Note: the PDK is modified. The flow below ran on IHP SG13G2 with a modified .lib file, in which the cells' delays, pin capacitances and power were randomly rescaled. The results are therefore not those of the original IHP SG13G2. The other PDK files (.lef, .gds, wire RC) are unchanged.

==> src/rtl/div_radix4_iter.sv <==
// Radix-4 SRT divider iteration controller. It owns the residual W, the quotient accumulator and the threshold table, and drives an external digit LUT.
// Latency: done is registered ITER+2 edges after a valid acceptance, or at the acceptance edge for invalid operands.
// Backpressure: none. start is taken in IDLE or in the DONE cycle and is ignored while busy. Build option DIV_REM_EN adds the remainder path.
module div_radix4_iter #(
  parameter int WF = 9
) (
  input  logic                 clk,
  input  logic                 rst_n,
  input  logic                 start,
  input  logic [WF:0]          x,
  input  logic [WF:0]          dv,
  output logic                 busy,
  output logic                 done,
  output logic                 err,
  output logic [WF:0]          quo,
  output logic [WF:0]          rem,
  output logic                 lutEn,
  output logic signed [6:0]    yHat,
  output logic signed [6:0]    m2,
  output logic signed [6:0]    m1,
  output logic signed [6:0]    m0,
  output logic signed [6:0]    mm1,
  output logic [WF+4:0]        dOut,
  input  logic signed [2:0]    qIn,
  input  logic signed [WF+6:0] mqdIn
);

  localparam int ITER = (WF + 1) / 2;
  localparam int WW   = WF + 7;
  localparam int QW   = 2 * ITER + 4;
  localparam int CW   = $clog2(ITER + 1);
  localparam logic [CW-1:0] LAST = CW'(ITER);

  localparam logic [1:0] S_IDLE = 2'd0;
  localparam logic [1:0] S_ITER = 2'd1;
  localparam logic [1:0] S_CORR = 2'd2;
  localparam logic [1:0] S_DONE = 2'd3;

  logic [1:0]           state;
  logic signed [WW-1:0] w;
  logic [WF:0]          dreg;
  logic signed [QW-1:0] qacc;
  logic [CW-1:0]        cnt;
  logic                 bad_op;
  logic                 w_neg;
  logic [2:0]           tidx;

  // Operands are rejected if the divisor is not normalised or the quotient would overflow.
  assign bad_op = !dv[WF] || (x >= dv);
  assign w_neg  = w[WW-1];
  assign lutEn  = (state == S_ITER);
  // (4*W) >>> (WF-1) keeps seven bits, which is a plain slice of W.
  assign yHat   = w[WF+3:WF-3];
  assign dOut   = {2'b00, dreg, 2'b00};
  assign tidx   = dreg[WF-1:WF-3];

  // Selection thresholds depend on the three divisor bits just below the leading one.
  always_comb begin
    m2  = 7'sd12;
    m1  = 7'sd4;
    m0  = -7'sd4;
    mm1 = -7'sd13;
    case (tidx)
      3'd1: begin m2 = 7'sd14; m1 = 7'sd4; m0 = -7'sd6; mm1 = -7'sd15; end
      3'd2: begin m2 = 7'sd15; m1 = 7'sd4; m0 = -7'sd6; mm1 = -7'sd16; end
      3'd3: begin m2 = 7'sd16; m1 = 7'sd4; m0 = -7'sd6; mm1 = -7'sd18; end
      3'd4: begin m2 = 7'sd18; m1 = 7'sd6; m0 = -7'sd8; mm1 = -7'sd20; end
      3'd5: begin m2 = 7'sd20; m1 = 7'sd6; m0 = -7'sd8; mm1 = -7'sd20; end
      3'd6: begin m2 = 7'sd20; m1 = 7'sd8; m0 = -7'sd8; mm1 = -7'sd22; end
      3'd7: begin m2 = 7'sd24; m1 = 7'sd8; m0 = -7'sd8; mm1 = -7'sd24; end
      default: ;
    endcase
  end

`ifndef DIV_REM_EN
  assign rem = '0;
`endif

  // Control FSM plus the residual, quotient and result registers.
  always_ff @(posedge clk or negedge rst_n) begin
    if (!rst_n) begin
      state <= S_IDLE;
      busy  <= 1'b0;
      done  <= 1'b0;
      err   <= 1'b0;
      quo   <= '0;
      w     <= '0;
      dreg  <= '0;
      qacc  <= '0;
      cnt   <= '0;
`ifdef DIV_REM_EN
      rem   <= '0;
`endif
    end else begin
      done <= 1'b0;
      case (state)
        // The DONE cycle also accepts, so a start raised alongside done is not lost.
        S_IDLE, S_DONE: begin
          if (start) begin
            if (bad_op) begin
              state <= S_DONE;
              done  <= 1'b1;
              err   <= 1'b1;
              quo   <= '1;
`ifdef DIV_REM_EN
              rem   <= x;
`endif
            end else begin
              state <= S_ITER;
              busy  <= 1'b1;
              err   <= 1'b0;
              w     <= {{(WW-WF-1){1'b0}}, x};
              dreg  <= dv;
              qacc  <= '0;
              cnt   <= '0;
            end
          end else if (state == S_DONE) begin
            state <= S_IDLE;
          end
        end
        S_ITER: begin
          w    <= (w <<< 2) + mqdIn;
          qacc <= (qacc <<< 2) + QW'(qIn);
          cnt  <= cnt + 1'b1;
          if (cnt == LAST) begin
            state <= S_CORR;
          end
        end
        // A negative final residual means the last digit overshot by one.
        S_CORR: begin
          quo   <= qacc[WF:0] - {{WF{1'b0}}, w_neg};
`ifdef DIV_REM_EN
          rem   <= w[WF+2:2] + (w_neg ? dreg : '0);
`endif
          busy  <= 1'b0;
          done  <= 1'b1;
          state <= S_DONE;
        end
        default: state <= S_IDLE;
      endcase
    end
  end

endmodule
==> config.mk <==
export PLATFORM = ihp-sg13g2
export DESIGN_NAME = div_radix4_iter
export DESIGN_NICKNAME = d
export VERILOG_FILES = /design/src/rtl/div_radix4_iter.sv
export SDC_FILE = /design/constraint.sdc
export NUM_CORES = 1
export LEC_CHECK = 0
export ABC_CLOCK_PERIOD_IN_PS = 2000
export BUFFER_PORTS_ARGS = -buffer_cell sg13g2_buf_4
export CAP_MARGIN = 10
export CORE_MARGIN = 20
export CORE_UTILIZATION = 30
export CTS_BUF_LIST = sg13g2_buf_4 sg13g2_buf_8
export DETAILED_ROUTE_END_ITERATION = 8
export LIB_FILES = /design/modified/sg13g2_stdcell_typ_1p20V_25C.lib
export PLACE_DENSITY = 0.57
export SYNTH_ARGS = -nofsm -noshare
export SYNTH_HDL_FRONTEND = slang
export SYNTH_SLANG_ARGS = --single-unit
export TNS_END_PERCENT = 20
==> constraint.sdc <==
create_clock -name clk -period 2 [get_ports clk]
set_clock_uncertainty 0.1 [all_clocks]
set_input_delay 0.2 -clock clk [delete_from_list [all_inputs] [get_ports clk]]
set_output_delay 0.2 -clock clk [all_outputs]
set_load 0.1 [all_outputs]
==> ihp-sg13g2_excerpts/config.mk <==
# From ihp-sg13g2/config.mk (excerpt)
# The design's config.mk overrides what is set with ?=.
export DONT_USE_CELLS += \
sg13g2_lgcp_1 \
sg13g2_sighold \
sg13g2_slgcp_1 \
sg13g2_dfrbp_2
export IO_PLACER_V ?= Metal2
export IO_PLACER_H ?= Metal3
export MIN_ROUTING_LAYER    ?= Metal2
export MAX_ROUTING_LAYER    ?= Metal5
==> ihp-sg13g2_excerpts/tech.lef <==
# From ihp-sg13g2/lef/sg13g2_tech.lef (excerpt)
LAYER Metal1
  TYPE ROUTING ;
  DIRECTION HORIZONTAL ;
  PITCH 0.42 ;
  WIDTH 0.16 ;
END Metal1
LAYER Metal2
  TYPE ROUTING ;
  DIRECTION VERTICAL ;
  PITCH 0.48 ;
  WIDTH 0.20 ;
END Metal2
LAYER Metal3
  TYPE ROUTING ;
  DIRECTION HORIZONTAL ;
  PITCH 0.42 ;
  WIDTH 0.20 ;
END Metal3
LAYER Metal4
  TYPE ROUTING ;
  DIRECTION VERTICAL ;
  PITCH 0.48 ;
  WIDTH 0.20 ;
END Metal4
LAYER Metal5
  TYPE ROUTING ;
  DIRECTION HORIZONTAL ;
  PITCH 0.42 ;
  WIDTH 0.20 ;
END Metal5
# From ihp-sg13g2/lef/sg13g2_stdcell.lef (excerpt)
SITE CoreSite
  CLASS CORE ;
  SIZE 0.48 BY 3.78 ;
END CoreSite
==> ihp-sg13g2_excerpts/setRC.tcl <==
# From ihp-sg13g2/setRC.tcl (excerpt)
# kohm/um and pF/um, for estimates until the routed wires are extracted.
set_layer_rc -layer Metal2 -resistance 2.53519E-03 -capacitance 1.69121E-04
set_layer_rc -layer Metal3 -resistance 1.54329E-03 -capacitance 1.82832E-04
set_layer_rc -layer Metal4 -resistance 6.31424E-04 -capacitance 1.66454E-04
set_layer_rc -layer Metal5 -resistance 6.84051E-04 -capacitance 8.57431E-05
set_wire_rc -signal -resistance 2.07259E-03 -capacitance 1.73072E-04
set_wire_rc -clock -resistance 2.48603E-03 -capacitance 1.44812E-04
==> ihp-sg13g2_excerpts/modified/cells.lib <==
/* Modified .lib (not the original IHP SG13G2 values) */
/* An excerpt, not the whole library; the values are the modified ones that the flow read. Cells:
   for some kinds of gate, the type with the most instances after synthesis (run 1). It also covers
   part of the worst setup path after layout (run 1). Delay tables are given for some arcs of that
   path, cut to the rows and columns near its slews and loads. Of an arc's conditions, only those
   that set its delay on the path are kept. Further tables are examples, with their first few index
   points only. Other cells, attributes and tables are omitted. */
/* /design/modified/sg13g2_stdcell_typ_1p20V_25C.lib (modified) */
library (sg13g2_stdcell_typ_1p20V_25C) {
  delay_model : table_lookup;
  capacitive_load_unit (1,pf);
  leakage_power_unit : "1pW";
  time_unit : "1ns";
  voltage_unit : "1V";
  nom_voltage : 1.2;
  power_lut_template (POWER_7x7ds1) {
    variable_1 : input_transition_time;
    variable_2 : total_output_net_capacitance;
  }
  lu_table_template (TIMING_DELAY_7x7ds1) {
    variable_1 : input_net_transition;
    variable_2 : total_output_net_capacitance;
  }
  power_lut_template (passive_POWER_7x1ds1) {
    variable_1 : input_transition_time;
  }
  cell (sg13g2_a21oi_2) {
    area : 14.5152;
    pin (Y) {
      direction : "output";
      function : "!((A1*A2)+B1)";
      timing () {
        related_pin : "B1";
        timing_sense : negative_unate;
        timing_type : combinational;
        when : "(A1 * !A2)";
        cell_rise (TIMING_DELAY_7x7ds1) {
          index_1 ("0.0186, 0.0966");
          index_2 ("0.001, 0.0468");
          values ( \
            "0.0410032, 0.180742", \
            "0.0673754, 0.216683" \
          );
        }
      }
    }
    pin (A1) {
      direction : "input";
      capacitance : 0.00645247;
    }
    pin (A2) {
      direction : "input";
      capacitance : 0.00674911;
    }
    pin (B1) {
      direction : "input";
      capacitance : 0.00626052;
    }
  }
  cell (sg13g2_a22oi_1) {
    area : 10.8486;
    cell_leakage_power : 195.8;
    pin (Y) {
      direction : "output";
      function : "!((A1*A2)+(B1*B2))";
    }
    pin (A1) {
      direction : "input";
      capacitance : 0.00344501;
    }
    pin (A2) {
      direction : "input";
      capacitance : 0.00343622;
    }
    pin (B1) {
      direction : "input";
      capacitance : 0.00337204;
    }
    pin (B2) {
      direction : "input";
      capacitance : 0.00334708;
    }
  }
  cell (sg13g2_and2_1) {
    area : 9.072;
    cell_leakage_power : 111.464;
    pin (X) {
      direction : "output";
      function : "(A*B)";
    }
    pin (A) {
      direction : "input";
      capacitance : 0.00282224;
    }
    pin (B) {
      direction : "input";
      capacitance : 0.00281509;
    }
  }
  cell (sg13g2_and3_1) {
    area : 12.7008;
    pin (X) {
      direction : "output";
      function : "(A*B*C)";
      timing () {
        related_pin : "A";
        timing_sense : positive_unate;
        timing_type : combinational;
        cell_fall (TIMING_DELAY_7x7ds1) {
          index_1 ("0.0186, 0.0966");
          index_2 ("0.001, 0.0234, 0.039");
          values ( \
            "0.0518847, 0.10093, 0.131029", \
            "0.0817398, 0.13205, 0.162239" \
          );
        }
      }
    }
    pin (A) {
      direction : "input";
      capacitance : 0.00281465;
    }
    pin (B) {
      direction : "input";
      capacitance : 0.002791;
    }
    pin (C) {
      direction : "input";
      capacitance : 0.00279995;
    }
  }
  cell (sg13g2_buf_1) {
    area : 7.2576;
    cell_leakage_power : 110.317;
    pin (X) {
      direction : "output";
      function : "A";
      timing () {
        related_pin : "A";
        timing_sense : positive_unate;
        timing_type : combinational;
        cell_rise (TIMING_DELAY_7x7ds1) {
          index_1 ("0.0186, 0.0966, 0.174");
          index_2 ("0.001, 0.0234, 0.039");
          values ( \
            "0.0392637, 0.0910989, 0.125524", \
            "0.0655497, 0.11789, 0.152371", \
            "0.0819925, 0.134915, 0.169331" \
          );
        }
      }
      internal_power () {
        related_pin : "A";
        rise_power (POWER_7x7ds1) {
          index_1 ("0.0186, 0.0966, 0.174");
          index_2 ("0.001, 0.0234");
          values ( \
            "0.00622872, 0.00667562", \
            "0.00593292, 0.00629923", \
            "0.00597433, 0.00624305" \
          );
        }
      }
    }
    pin (A) {
      direction : "input";
      capacitance : 0.0024671;
    }
  }
  cell (sg13g2_dfrbpq_1) {
    area : 48.9888;
    cell_leakage_power : 510.516;
    pin (Q) {
      direction : "output";
      function : "IQ";
      timing () {
        related_pin : "CLK";
        timing_sense : non_unate;
        timing_type : rising_edge;
        cell_rise (TIMING_DELAY_7x7ds1) {
          index_1 ("0.0186, 0.0966, 0.174");
          index_2 ("0.001, 0.0234, 0.039");
          values ( \
            "0.200079, 0.283592, 0.339036", \
            "0.24817, 0.332419, 0.388012", \
            "0.281027, 0.36512, 0.420699" \
          );
        }
      }
    }
    pin (CLK) {
      direction : "input";
      capacitance : 0.00285277;
      internal_power () {
        rise_power (passive_POWER_7x1ds1) {
          index_1 ("0.0186, 0.0966, 0.174");
          values ( \
            "0.0130352, 0.0125794, 0.0126105" \
          );
        }
      }
    }
    pin (D) {
      direction : "input";
      capacitance : 0.00146221;
    }
    pin (RESET_B) {
      direction : "input";
      capacitance : 0.00523926;
    }
    ff (IQ,IQN) {
      clear : "RESET_B'";
      clocked_on : "CLK";
      next_state : "D";
    }
  }
  cell (sg13g2_inv_1) {
    area : 5.4432;
    cell_leakage_power : 91.3546;
    pin (Y) {
      direction : "output";
      function : "!(A)";
      timing () {
        related_pin : "A";
        timing_sense : negative_unate;
        timing_type : combinational;
        cell_rise (TIMING_DELAY_7x7ds1) {
          index_1 ("0.0186, 0.0966");
          index_2 ("0.001, 0.0234");
          values ( \
            "0.0267341, 0.110366", \
            "0.0517834, 0.165593" \
          );
        }
      }
    }
    pin (A) {
      direction : "input";
      capacitance : 0.00298215;
    }
  }
  cell (sg13g2_mux2_1) {
    area : 18.144;
    cell_leakage_power : 199.535;
    pin (X) {
      direction : "output";
      function : "(!S*A0)+(S*A1)";
      timing () {
        related_pin : "A0";
        timing_sense : positive_unate;
        timing_type : combinational;
        cell_rise (TIMING_DELAY_7x7ds1) {
          index_1 ("0.0186, 0.0966, 0.174");
          index_2 ("0.001, 0.0234");
          values ( \
            "0.080873, 0.153164", \
            "0.117227, 0.189858", \
            "0.141965, 0.215511" \
          );
        }
      }
    }
    pin (A0) {
      direction : "input";
      capacitance : 0.00383716;
    }
    pin (A1) {
      direction : "input";
      capacitance : 0.00398076;
    }
    pin (S) {
      direction : "input";
      capacitance : 0.00696943;
    }
  }
  cell (sg13g2_nand2_1) {
    area : 7.2576;
    cell_leakage_power : 77.1833;
    pin (Y) {
      direction : "output";
      function : "!(A*B)";
    }
    pin (A) {
      direction : "input";
      capacitance : 0.00424232;
    }
    pin (B) {
      direction : "input";
      capacitance : 0.00437784;
    }
  }
  cell (sg13g2_nand3_1) {
    area : 9.072;
    pin (Y) {
      direction : "output";
      function : "!(A*B*C)";
      timing () {
        related_pin : "B";
        timing_sense : negative_unate;
        timing_type : combinational;
        cell_fall (TIMING_DELAY_7x7ds1) {
          index_1 ("0.0966, 0.174, 0.3294, 0.6408");
          index_2 ("0.001, 0.0234");
          values ( \
            "0.0586827, 0.165068", \
            "0.0713633, 0.188412", \
            "0.0884611, 0.22831", \
            "0.112153, 0.29281" \
          );
        }
      }
    }
    pin (A) {
      direction : "input";
      capacitance : 0.00423326;
    }
    pin (B) {
      direction : "input";
      capacitance : 0.00442395;
    }
    pin (C) {
      direction : "input";
      capacitance : 0.00437938;
    }
  }
  cell (sg13g2_nor2_1) {
    area : 7.2576;
    cell_leakage_power : 148.433;
    pin (Y) {
      direction : "output";
      function : "!(A+B)";
    }
    pin (A) {
      direction : "input";
      capacitance : 0.0040441;
    }
    pin (B) {
      direction : "input";
      capacitance : 0.00388235;
    }
  }
  cell (sg13g2_nor4_2) {
    area : 21.7728;
    pin (Y) {
      direction : "output";
      function : "!(A+B+C+D)";
      timing () {
        related_pin : "B";
        timing_sense : negative_unate;
        timing_type : combinational;
        cell_fall (TIMING_DELAY_7x7ds1) {
          index_1 ("0.0966, 0.174");
          index_2 ("0.001, 0.0468, 0.078");
          values ( \
            "0.0650733, 0.14114, 0.181152", \
            "0.0855337, 0.181092, 0.227234" \
          );
        }
      }
    }
    pin (A) {
      direction : "input";
      capacitance : 0.00765931;
    }
    pin (B) {
      direction : "input";
      capacitance : 0.00760382;
    }
    pin (C) {
      direction : "input";
      capacitance : 0.00754384;
    }
    pin (D) {
      direction : "input";
      capacitance : 0.00736018;
    }
  }
  cell (sg13g2_o21ai_1) {
    area : 9.072;
    cell_leakage_power : 107.644;
    pin (Y) {
      direction : "output";
      function : "!((A1+A2)*B1)";
      timing () {
        related_pin : "B1";
        timing_sense : negative_unate;
        timing_type : combinational;
        when : "(!A1 * A2)";
        cell_fall (TIMING_DELAY_7x7ds1) {
          index_1 ("0.0186, 0.0966");
          index_2 ("0.001, 0.0234");
          values ( \
            "0.0308378, 0.126675", \
            "0.0518319, 0.166554" \
          );
        }
      }
    }
    pin (A1) {
      direction : "input";
      capacitance : 0.00431558;
    }
    pin (A2) {
      direction : "input";
      capacitance : 0.00427597;
    }
    pin (B1) {
      direction : "input";
      capacitance : 0.00410833;
    }
  }
  cell (sg13g2_or2_1) {
    area : 9.072;
    cell_leakage_power : 182.683;
    pin (X) {
      direction : "output";
      function : "(A+B)";
      timing () {
        related_pin : "A";
        timing_sense : positive_unate;
        timing_type : combinational;
        cell_rise (TIMING_DELAY_7x7ds1) {
          index_1 ("0.0186, 0.0966, 0.174");
          index_2 ("0.001, 0.0234, 0.039");
          values ( \
            "0.0563667, 0.122341, 0.165774", \
            "0.0935304, 0.160028, 0.203514", \
            "0.117497, 0.184864, 0.228309" \
          );
        }
      }
    }
    pin (A) {
      direction : "input";
      capacitance : 0.00338219;
    }
    pin (B) {
      direction : "input";
      capacitance : 0.00314705;
    }
  }
  cell (sg13g2_tiehi) {
    area : 7.2576;
    cell_leakage_power : 95.2284;
    pin (L_HI) {
      direction : "output";
      function : "1";
    }
  }
  cell (sg13g2_xnor2_1) {
    area : 14.5152;
    cell_leakage_power : 350.581;
    pin (Y) {
      direction : "output";
      function : "!(A^B)";
      timing () {
        related_pin : "A";
        timing_sense : positive_unate;
        timing_type : combinational;
        when : "B";
        cell_fall (TIMING_DELAY_7x7ds1) {
          index_1 ("0.0186, 0.0966");
          index_2 ("0.001, 0.0234, 0.039");
          values ( \
            "0.051259, 0.120924, 0.167203", \
            "0.0768485, 0.14666, 0.193046" \
          );
        }
      }
      internal_power () {
        related_pin : "B";
        rise_power (POWER_7x7ds1) {
          index_1 ("0.0186, 0.0966");
          index_2 ("0.001, 0.0234, 0.039");
          values ( \
            "0.010182, 0.0101396, 0.00990865", \
            "0.00975036, 0.00995215, 0.00990312" \
          );
        }
      }
    }
    pin (A) {
      direction : "input";
      capacitance : 0.00652128;
    }
    pin (B) {
      direction : "input";
      capacitance : 0.00590244;
    }
  }
}
The following results are with the modified .lib, not the original.
---- Word level (Yosys, flattened, before mapping) ----
Cells that the tools add are included.
word-level totals
  register bits after elaboration ......... 54
  input port bits ......................... 42
  logic and storage cells ................. 75
operators by class
  add/sub/neg operators ................... 4
  $lt $le $gt $ge ......................... 1
  equality and inequality tests ........... 16
  muxes and demuxes ....................... 27
  bitwise logic cells ..................... 1
  reductions and logical operators ........ 17
operator list
  cell                                                             count
  5-bit case mux with 6 select lines                               2
  10-bit two-way mux                                               4
  10-bit case mux with 2 select lines                              2
  16-bit two-way mux                                               2
  16-bit case mux with 2 select lines                              1
  16-bit adder                                                     1
  3-bit == test, second input constant                             5
  3-bit case mux with 2 select lines                               2
  3-bit AND reduction                                              4
  10-bit by 3-bit adder with 10-bit output                         1
  10-bit >= comparator                                             1
  10-bit by 1-bit subtractor with 10-bit output                    1
  2-bit two-way mux                                                4
  4-bit case mux with 2 select lines                               1
  2-bit OR reduction                                               4
  3-bit by 2-bit == test with 1-bit output, second input constant  2
  3-bit two-way mux                                                2
  2-bit inequality test, second input constant                     3
  2-bit case mux with 3 select lines                               1
  2-bit == test, second input constant                             2
  1-bit two-way mux                                                4
  1-bit case mux with 2 select lines                               2
  2-bit AND reduction                                              2
  2-bit nonzero test                                               2
  11 further kinds                                                 11

---- Depth between registers and ports, before layout ----
Gate-level depths: netlist (run 1).
  depth in word-level cells ............... 5
  gate-level depth with buffers ........... 11

---- Worst setup path after synthesis (run 1) ----
No wires, ideal clock.
  kind .................................... register -> output
  start ................................... reg dreg[8]
  end ..................................... out mm1[3]
  arrival time ............................ 2.604 ns
  setup slack ............................. -0.904 ns
  cell stages (with the launch flop) ...... 5
  cells stage by stage .................... dfrbpq_1 buf_1 a21oi_1 inv_1 buf_1
on the way
  word-level cells in the longest chain between the ends .. 3
  elaborated cells on any way between the ends .. 9
RTL lines
  what                                  line  RTL
  start, declared                       41    logic [WF:0] dreg;
  start signal, assigned                113   dreg <= dv;
  3-bit == test                         63    case (tidx)
  2-bit OR reduction (no line)          n/a
  5-bit case mux with 6 select lines *  63
  end, declared                         22    output logic signed [6:0] mm1,
Mark *: on every way between the ends. The rest lies on a longest branch, timed or not.

---- Worst setup path after layout (run 1) ----
  start ................................... reg w[0]
  end ..................................... reg w[11]
on the way
  word-level cells in the longest chain between the ends .. 2
RTL lines
  what                                 line  RTL
  start, declared                      40    logic signed [WW-1:0] w;
  start signal, assigned               112   w <= {{(WW-WF-1){1'b0}}, x};
  start signal, assigned               122   w <= (w <<< 2) + mqdIn;
  16-bit adder                         122
  16-bit case mux with 2 select lines  96    case (state)
Every way passes these cells.
A chain may end at the register's enable or synchronous reset.

---- The excerpt's cells in the synthesized netlist (run 1) ----
instances and area
  cell              count  area (um^2)
  dfrbpq_1          53     2596.4
  inv_1             48     261.3
  buf_1             44     319.3
  o21ai_1           31     281.2
  nand2_1           31     225.0
  xnor2_1           28     406.4
  nor2_1            26     188.7
  a22oi_1           25     271.2
  mux2_1            13     235.9
  nand3_1           11     99.8
  and2_1            5      45.4
  or2_1             5      45.4
  a21oi_2           2      29.0
  and3_1            1      12.7
  tiehi             1      7.3
  other types (16)  97     1086.8
  all cells         421    6111.8

---- Cell delays on the worst setup path of the routed design (run 1) ----
Loads are pin plus wire capacitance. Wire resistance can move a delay away from a plain table lookup.
launch
  kind .................................... register -> register
  launch clock arrival .................... 0.1394 ns
arc by arc
  cell      pins      edge in and out  input wire delay (ns)  slew at the input (ns)  fanout  load (pF)  arc delay (ns)  arrival at the output (ns)
  dfrbpq_1  CLK -> Q  rise -> rise     0.0000                 0.0267                  6       0.0326     0.3214          0.4608
  nand3_1   B -> Y    rise -> fall     0.0002                 0.1762                  2       0.0083     0.1098          0.5708
  and3_1    A -> X    fall -> fall     0.0001                 0.0777                  2       0.0123     0.0996          0.6705
  a21oi_2   B1 -> Y   fall -> rise     0.0001                 0.0423                  4       0.0294     0.1370          0.8077
  nor4_2    B -> Y    rise -> fall     0.0004                 0.1468                  3       0.0148     0.1050          0.9131
  nor4_1    B -> Y    fall -> rise     0.0001                 0.0865                  3       0.0179     0.3620          1.2752
  a21o_1    A2 -> X   rise -> rise     0.0002                 0.3736                  1       0.0048     0.2031          1.4786
  o21ai_1   B1 -> Y   rise -> fall     0.0000                 0.0421                  1       0.0070     0.0643          1.5429
  xnor2_1   A -> Y    fall -> fall     0.0000                 0.0921                  1       0.0047     0.0868          1.6298
  o21ai_1   A2 -> Y   fall -> rise     0.0000                 0.0393                  1       0.0021     0.0748          1.7046
at the end point
  arrival time ............................ 1.7046 ns
  data required time ...................... 1.8737 ns
  setup slack ............................. 0.1690 ns

The following results are with the modified .lib, not the original.
==> results of run 1 <==
## worst min-delay path by stage
stage | slack [ps] | start | to
floorplan | 220 | rst_n | busy
global placement | 260 | cnt[1] | cnt[2]
detailed placement | 270 | cnt[1] | cnt[2]
CTS | 140 | dv[1] | dreg[1]
global route | 140 | dv[1] | dreg[1]
finish | 160 | dv[1] | dreg[1]
## metal layers
layer | track usage, % | wire length, um | up-vias
Metal1 | - | - | 1612
Metal4 | 0 | 129 | 0
Metal3 | 8.607 | 5746 | 34
Metal2 | 13.88 | 7545 | 1264
Metal5 | 0 | 0 | -
## power by group through the flow
stage / clock (uW) / combinational [uW] / sequential, uW
after global placement: 0 / 4260 / 2890
final: 653 / 4270 / 2880
after detailed placement: 0 / 4290 / 2900
after global routing: 708 / 4540 / 2940
after CTS: 671 / 4300 / 2890
after floorplan: 0 / 2640 / 3450
## logic make-up after synthesis
logic type | count (synthesis)
simple gates | 128
buf+inv | 97
compound gates | 89
flops | 53
xor+xnor | 39
mux | 13
other cells | 2
## synthesized netlist by cell type, drive strengths merged (13+ instances only)
cell type / instances / area share (%)
mux2: 13 / 3.9
a22oi: 25 / 4.4
nor3: 14 / 2.2
a221oi: 14 / 3.3
nand2: 32 / 3.9
xnor2: 28 / 6.6
o21ai: 31 / 4.6
nor2: 28 / 3.4
dfrbpq: 53 / 42
buf: 49 / 6.0
inv: 48 / 4.3
nand2b: 13 / 1.9
## critical path: stages (launching register included)
cell and delay (ps):
dfrbpq_1 320, nand3_1 110, and3_1 100, a21oi_2 140, nor4_2 110, nor4_1 360
a21o_1 200, o21ai_1 60, xnor2_1 90, o21ai_1 70
## area by class of cell
cell class / instances / area, sq um
clock inverter: 7 / 38.10
tie: 27 / 196.0
inverter: 48 / 272.2
multi-input combinational: 269 / 2916
sequential: 53 / 2598
fill: 1304 / 12190
timing repair buffer: 117 / 1515
clock buffer: 9 / 212.3
## flip-flops by register name (all words and copies together), names as in the netlist
register,cells
busy,1
quo,10
done,1
cnt,3
qacc,10
err,1
w,15
dreg,10
state,2
## metrics by stage
stage | util (%) | worst slack [ps] | instance area, sq um | hold slack (ps)
2_1_floorplan | - | -57.70 | 6325 | 224.2
3_3_place_gp | 37.49 | 169.4 | 7475 | 255.9
3_5_place_dp | 37.49 | 80.25 | 7475 | 268.2
4_1_cts | 38.75 | 166.6 | 7726 | 141.3
5_1_grt | 38.86 | 18.72 | 7747 | 140.0
6_report | 38.86 | 169.0 | 7747 | 155.2
==> summary.md, run 1 <==
| Metric | Value |
|---|---|
| Share of cells above drive strength 1 | 21.51% |
| Worst-path fanout max | 6 |
| Hold Path Stages | 2 |
| R2R cell count | 9 |
| Commonest register cell after synthesis | dfrbpq_1 |
| RSZ-0062 raised after global routing | no |
| Power Density | 1007 nW/um^2 |
| Peak VDD IR | 0.01192 V |
| Detailed placement HPWL | 11.15 mm |
| Fmax | 0.5462 GHz |
| Xor/xnor cell area share of the yosys netlist | 9.262% |
| Number of synthesized register bits | 53 |
| Starting Density | 30.66% |
| Mapped Area | 6113 sq um |
| Number of antenna violations at the first check in global routing | 0 |
| Cells after DPL | 514 |
| Reg2reg start | w[0] |
| Worst Setup SP | w[0] |
| Post_cts resized | 0 |
| Final std cells w/o fill | 530 |
| Tap cells | 0 |
| Drt first pass iters | 4 |
| Worst-path clk slew | 30 ps |
| Largest net degree at the start of global routing | 9 |
| Cts bufs inserted | 9 |
| Final TNS setup | 0 ps |
| Number of vias per cell | 5.491 |
| Clock Sink Count | 53 |
| Post-DRT Antenna Nets | 0 |
| ANT cells | 0 |
| CP arrival | 1700 ps |
| Reg power frac | 37.0% |
| Combinational family with the most area after synthesis | simple AND/OR/NAND/NOR gates |
| Comb power frac | 54.7% |
| Crit. End Element | flop |
| Power share of the clock group | 8.4% |
| Simple-gate area share of the yosys netlist | 18.08% |
| Die height | 182.7 um |
| Hold Path Class | in -> reg |
| Startpoint Class | flop |
| Outcome | finished, final reports clean |
| Global-route wire length before repair | 20.69 mm |
| Die area | 33400 sq um |
| Switching share of power | 45.39% |
| Die X-Extent | 182.7 um |
| Pwr Total | 7804 uW |
| Worst slew margin | 85.10% |
| Setup violators final | 0 |
| Min cycle time layout | 1831 ps |
| Final Max Slew Viols | 0 |
| Hold-fix buffers at CTS | 0 |
| DRC violations left | 0 |
| Setup slack, reg-to-reg | 170 ps |
| Nets@finish | 567 |
| Synthesis Warnings | 1 |
| Syn Inst Count | 421 |
| CTS tree | built |
| Routed WL per cell | 25.32 um |
| Area grow syn2layout | 26.74% |
| Pins over their fanout limit | 0 |
| Sequential area share after synthesis | 42.48% |
| Core area | 19940 sq um |
| Clock latency on the worst-skew pair | 140 ps |
| Most frequent cells in the layout | buf_4 (87), inv_1 (53), dfrbpq_1 (52), nand2_1 (31), o21ai_1 (31) |
| Setup crit end | w[11] |
| I/O Buffers | 87 |
| Io pins | 115 |
| Int Pwr | 4261 uW |
| Sw power | 3542 uW |
| Final Hold Vio Count | 0 |
| Num rows | 37 |
| Postcts setup bufs | 0 |
| Least-Margin Pin Slew | 373.6 ps |
| Max-capacitance violation count | 0 |
| Total GRT Usage | 5.470% |
| R2R Path End | w[11] |
| Avg Inst Size Synth | 14.52 sq um |
| Root Buffer | buf_8 |
| Critical path class | reg -> reg |
| Final critical-path share of the clock period | 91.55% |
| Compound-Gate Fraction of Synth Area | 15.84% |
| Global route overflow | 0 |
| Detailed-route via count | 2910 |
| Worst path required time | 1870 ps |
| Post-synth cell types | 31 |
| Leakage | 1.263 uW |
| Total wire length | 13.42 mm |
| Vias in the first global route | 3067 |
| Initial DRC count | 76 |
| Mux share of post-synthesis cell area | 3.859% |
| Most common cell after layout, fill and taps aside | buf_4 |
| H-tree depth | 3 |
| Max Root-Sink Buffers | 2 |
| GPL Wtd Cong | 0.5314 |
Power figures use the tool's default switching activity.
==> run 2: changes to the inputs <==
--- a/config.mk
+++ b/config.mk
@@ -8,7 +8,7 @@
 export ABC_CLOCK_PERIOD_IN_PS = 2000
 export BUFFER_PORTS_ARGS = -buffer_cell sg13g2_buf_4
 export CAP_MARGIN = 10
-export CORE_MARGIN = 20
+export CORE_MARGIN = 24
 export CORE_UTILIZATION = 30
 export CTS_BUF_LIST = sg13g2_buf_4 sg13g2_buf_8
 export DETAILED_ROUTE_END_ITERATION = 8
The following results are with the modified .lib, not the original.
==> summary.md, run 2 (synthesis results as in run 1) <==
| Metric | Value |
|---|---|
| Nets@finish | 568 (+0.18%) |
| Final Max Slew Viols | 0 (unchanged) |
| Setup violators final | 0 (unchanged) |
| Final std cells w/o fill | 531 (+0.19%) |
| Crit. End Element | flop |
| Final critical-path share of the clock period | 92.48% (+0.93 points) |
| I/O Buffers | 87 (unchanged) |
| Most frequent cells in the layout | buf_4 (87), inv_1 (53), dfrbpq_1 (52), nand2_1 (31), o21ai_1 (31) |
| Area grow syn2layout | 26.60% |
| Dpl ws | 62.81 ps (-17.44 ps) |
| Core area | 19940 sq um (unchanged) |
| Worst Setup SP | w[2] |
| Top reg by flops | w |
| Power Density | 1011 nW/um^2 (+0.33%) |
| Number of flip-flops under the largest register name | 15 (unchanged) |
| Hold Startpoint | dv[1] |
| Max-capacitance violation count | 0 (unchanged) |
| Startpoint Class | flop |
| DRC violations left | 0 (unchanged) |
| CTS tree | built |
| Min cycle time layout | 1850 ps (+18.55 ps) |
| Final Hold Vio Count | 0 (unchanged) |
| Global-route wire length before repair | 21.23 mm (+2.6%) |
| Routed WL per cell | 26.41 um (+4.3%) |
| Initial DRC count | 96 (+26%) |
| Final setup margin | 150.5 ps (-18.55 ps) |
| Detailed-route via count | 3000 (+3.1%) |
| Leakage | 1.266 uW (+0.21%) |
| Detailed placement HPWL | 11.88 mm (+6.6%) |
| Peak VDD IR | 0.01624 V (+36%) |
| Number of antenna violations at the first check in global routing | 0 (unchanged) |
| Fmax | 0.5407 GHz (-1.0%) |
| CP arrival | 1720 ps (+20 ps) |
| Share of cells above drive strength 1 | 21.28% (-0.23 points) |
| Drt first pass iters | 4 (unchanged) |
| Final Hold Slack | 158.1 ps (+2.936 ps) |
| Worst-path clk slew | 30 ps (about the same) |
| Outcome | finished, final reports clean |
| H-tree depth | 3 (unchanged) |
| GPL Wtd Cong | 0.5422 (+2.0%) |
| Number of vias per cell | 5.650 (+2.9%) |
| Cells after DPL | 515 (+0.19%) |
| FILL cells | 1283 (-1.6%) |
| Pins over their fanout limit | 0 (unchanged) |
| Worst path required time | 1870 ps (about the same) |
| Cts bufs inserted | 9 (unchanged) |
| Clock Sink Count | 53 (unchanged) |
| Worst slew margin | 85.27% (+0.17 points) |
| Reg2reg start | w[2] |
| Largest net degree at the start of global routing | 9 (unchanged) |
| ANT cells | 0 (unchanged) |
| Worst-path fanout max | 4 (-2) |
| Die area | 36380 sq um (+8.9%) |
| Num rows | 37 (unchanged) |
| Clock latency on the worst-skew pair | 140 ps (about the same) |
| RSZ-0062 raised after global routing | no |
| Critical path class | reg -> reg |
| Die X-Extent | 190.7 um (+4.4%) |
| Die height | 190.7 um (+4.4%) |
| Postcts setup bufs | 0 (unchanged) |
| Starting Density | 30.66% (unchanged) |
| Most common cell after layout, fill and taps aside | buf_4 |
| Total wire length | 14.02 mm (+4.5%) |
| Post-DRT Antenna Nets | 0 (unchanged) |
| Total GRT Usage | 5.214% (-0.26 points) |
| Least-Margin Pin Slew | 369.4 ps (-4.140 ps) |
| Global route overflow | 0 (unchanged) |
| Root Buffer | buf_8 |
| Vias in the first global route | 3093 (+0.85%) |
| Final core occ | 38.81% (-0.046 points) |
| Hold Path Class | in -> reg |
| Io pins | 115 (unchanged) |
| Max Root-Sink Buffers | 2 (unchanged) |
| Tap cells | 0 (unchanged) |
[run 2: cell count changes in the layout (fill, tap and decap cells not counted), sizes merged]
cell,change
buf,+1
[run 2: routing by layer]
layer,track usage (%),routed length [um],vias up
Metal2,13.05,7820,1323
Metal3,8.262,5977,57
Metal4,0.07364,225,0
Metal5,0,0,-
Metal1,-,-,1620
[run 2: repair_timing]
| action | in CTS | in global routing |
|---|---|---|
| resized for setup | 0 | 2 |
| endpoints found under the setup margin | 0 | 1 |
| hold buffers | 0 | 0 |
[run 2: final cells by class]
class | count | area [sq um] | share of cell area, %
sequential | 53 | 2598 | 33.58
inverter | 48 | 272.2 | 3.517
clock buffer | 9 | 212.3 | 2.743
timing repair buffer | 118 | 1506 | 19.46
clock inverter | 7 | 38.10 | 0.4924
multi-input combinational | 269 | 2916 | 37.68
tie | 27 | 196.0 | 2.532
[run 2: worst max-delay path, stage by stage (launching register included)]
cell and delay, ps:
dfrbpq_1 270, or2_1 150, nand3_1 100, a21oi_2 170, nor4_2 110, nor4_1 360
a21o_1 200, o21ai_1 70, xnor2_1 90, o21ai_1 80
[run 2: through the flow]
stage | power [uW] | cell area [sq um] | setup TNS (ps)
after floorplan | 6094 | 6325 | -111.1
after global placement | 7153 | 7466 | 0
after detailed placement | 7199 | 7466 | 0
after CTS | 7865 | 7717 | 0
after global routing | 8206 | 7738 | 0
final | 7820 | 7738 | 0
[run 2: worst paths after layout]
check	endpoint	cells after the start	slack, ps
worst max-delay path	w[11]	9	150
worst max register to register	w[11]	9	150
worst min register to register	cnt[2]	2	270
max in group asynchronous	dreg[8]	3	1180
worst min-delay path	dreg[1]	2	160
min in group asynchronous	cnt[2]	1	170
[run 2: power breakdown]
| group | switching (uW) | internal [uW] | total [uW] |
|---|---|---|---|
| Sequential | 358 | 2530 | 2890 |
| Clock | 284 | 371 | 656 |
| Combinational | 2920 | 1350 | 4270 |
| Total | 3560 | 4260 | 7820 |
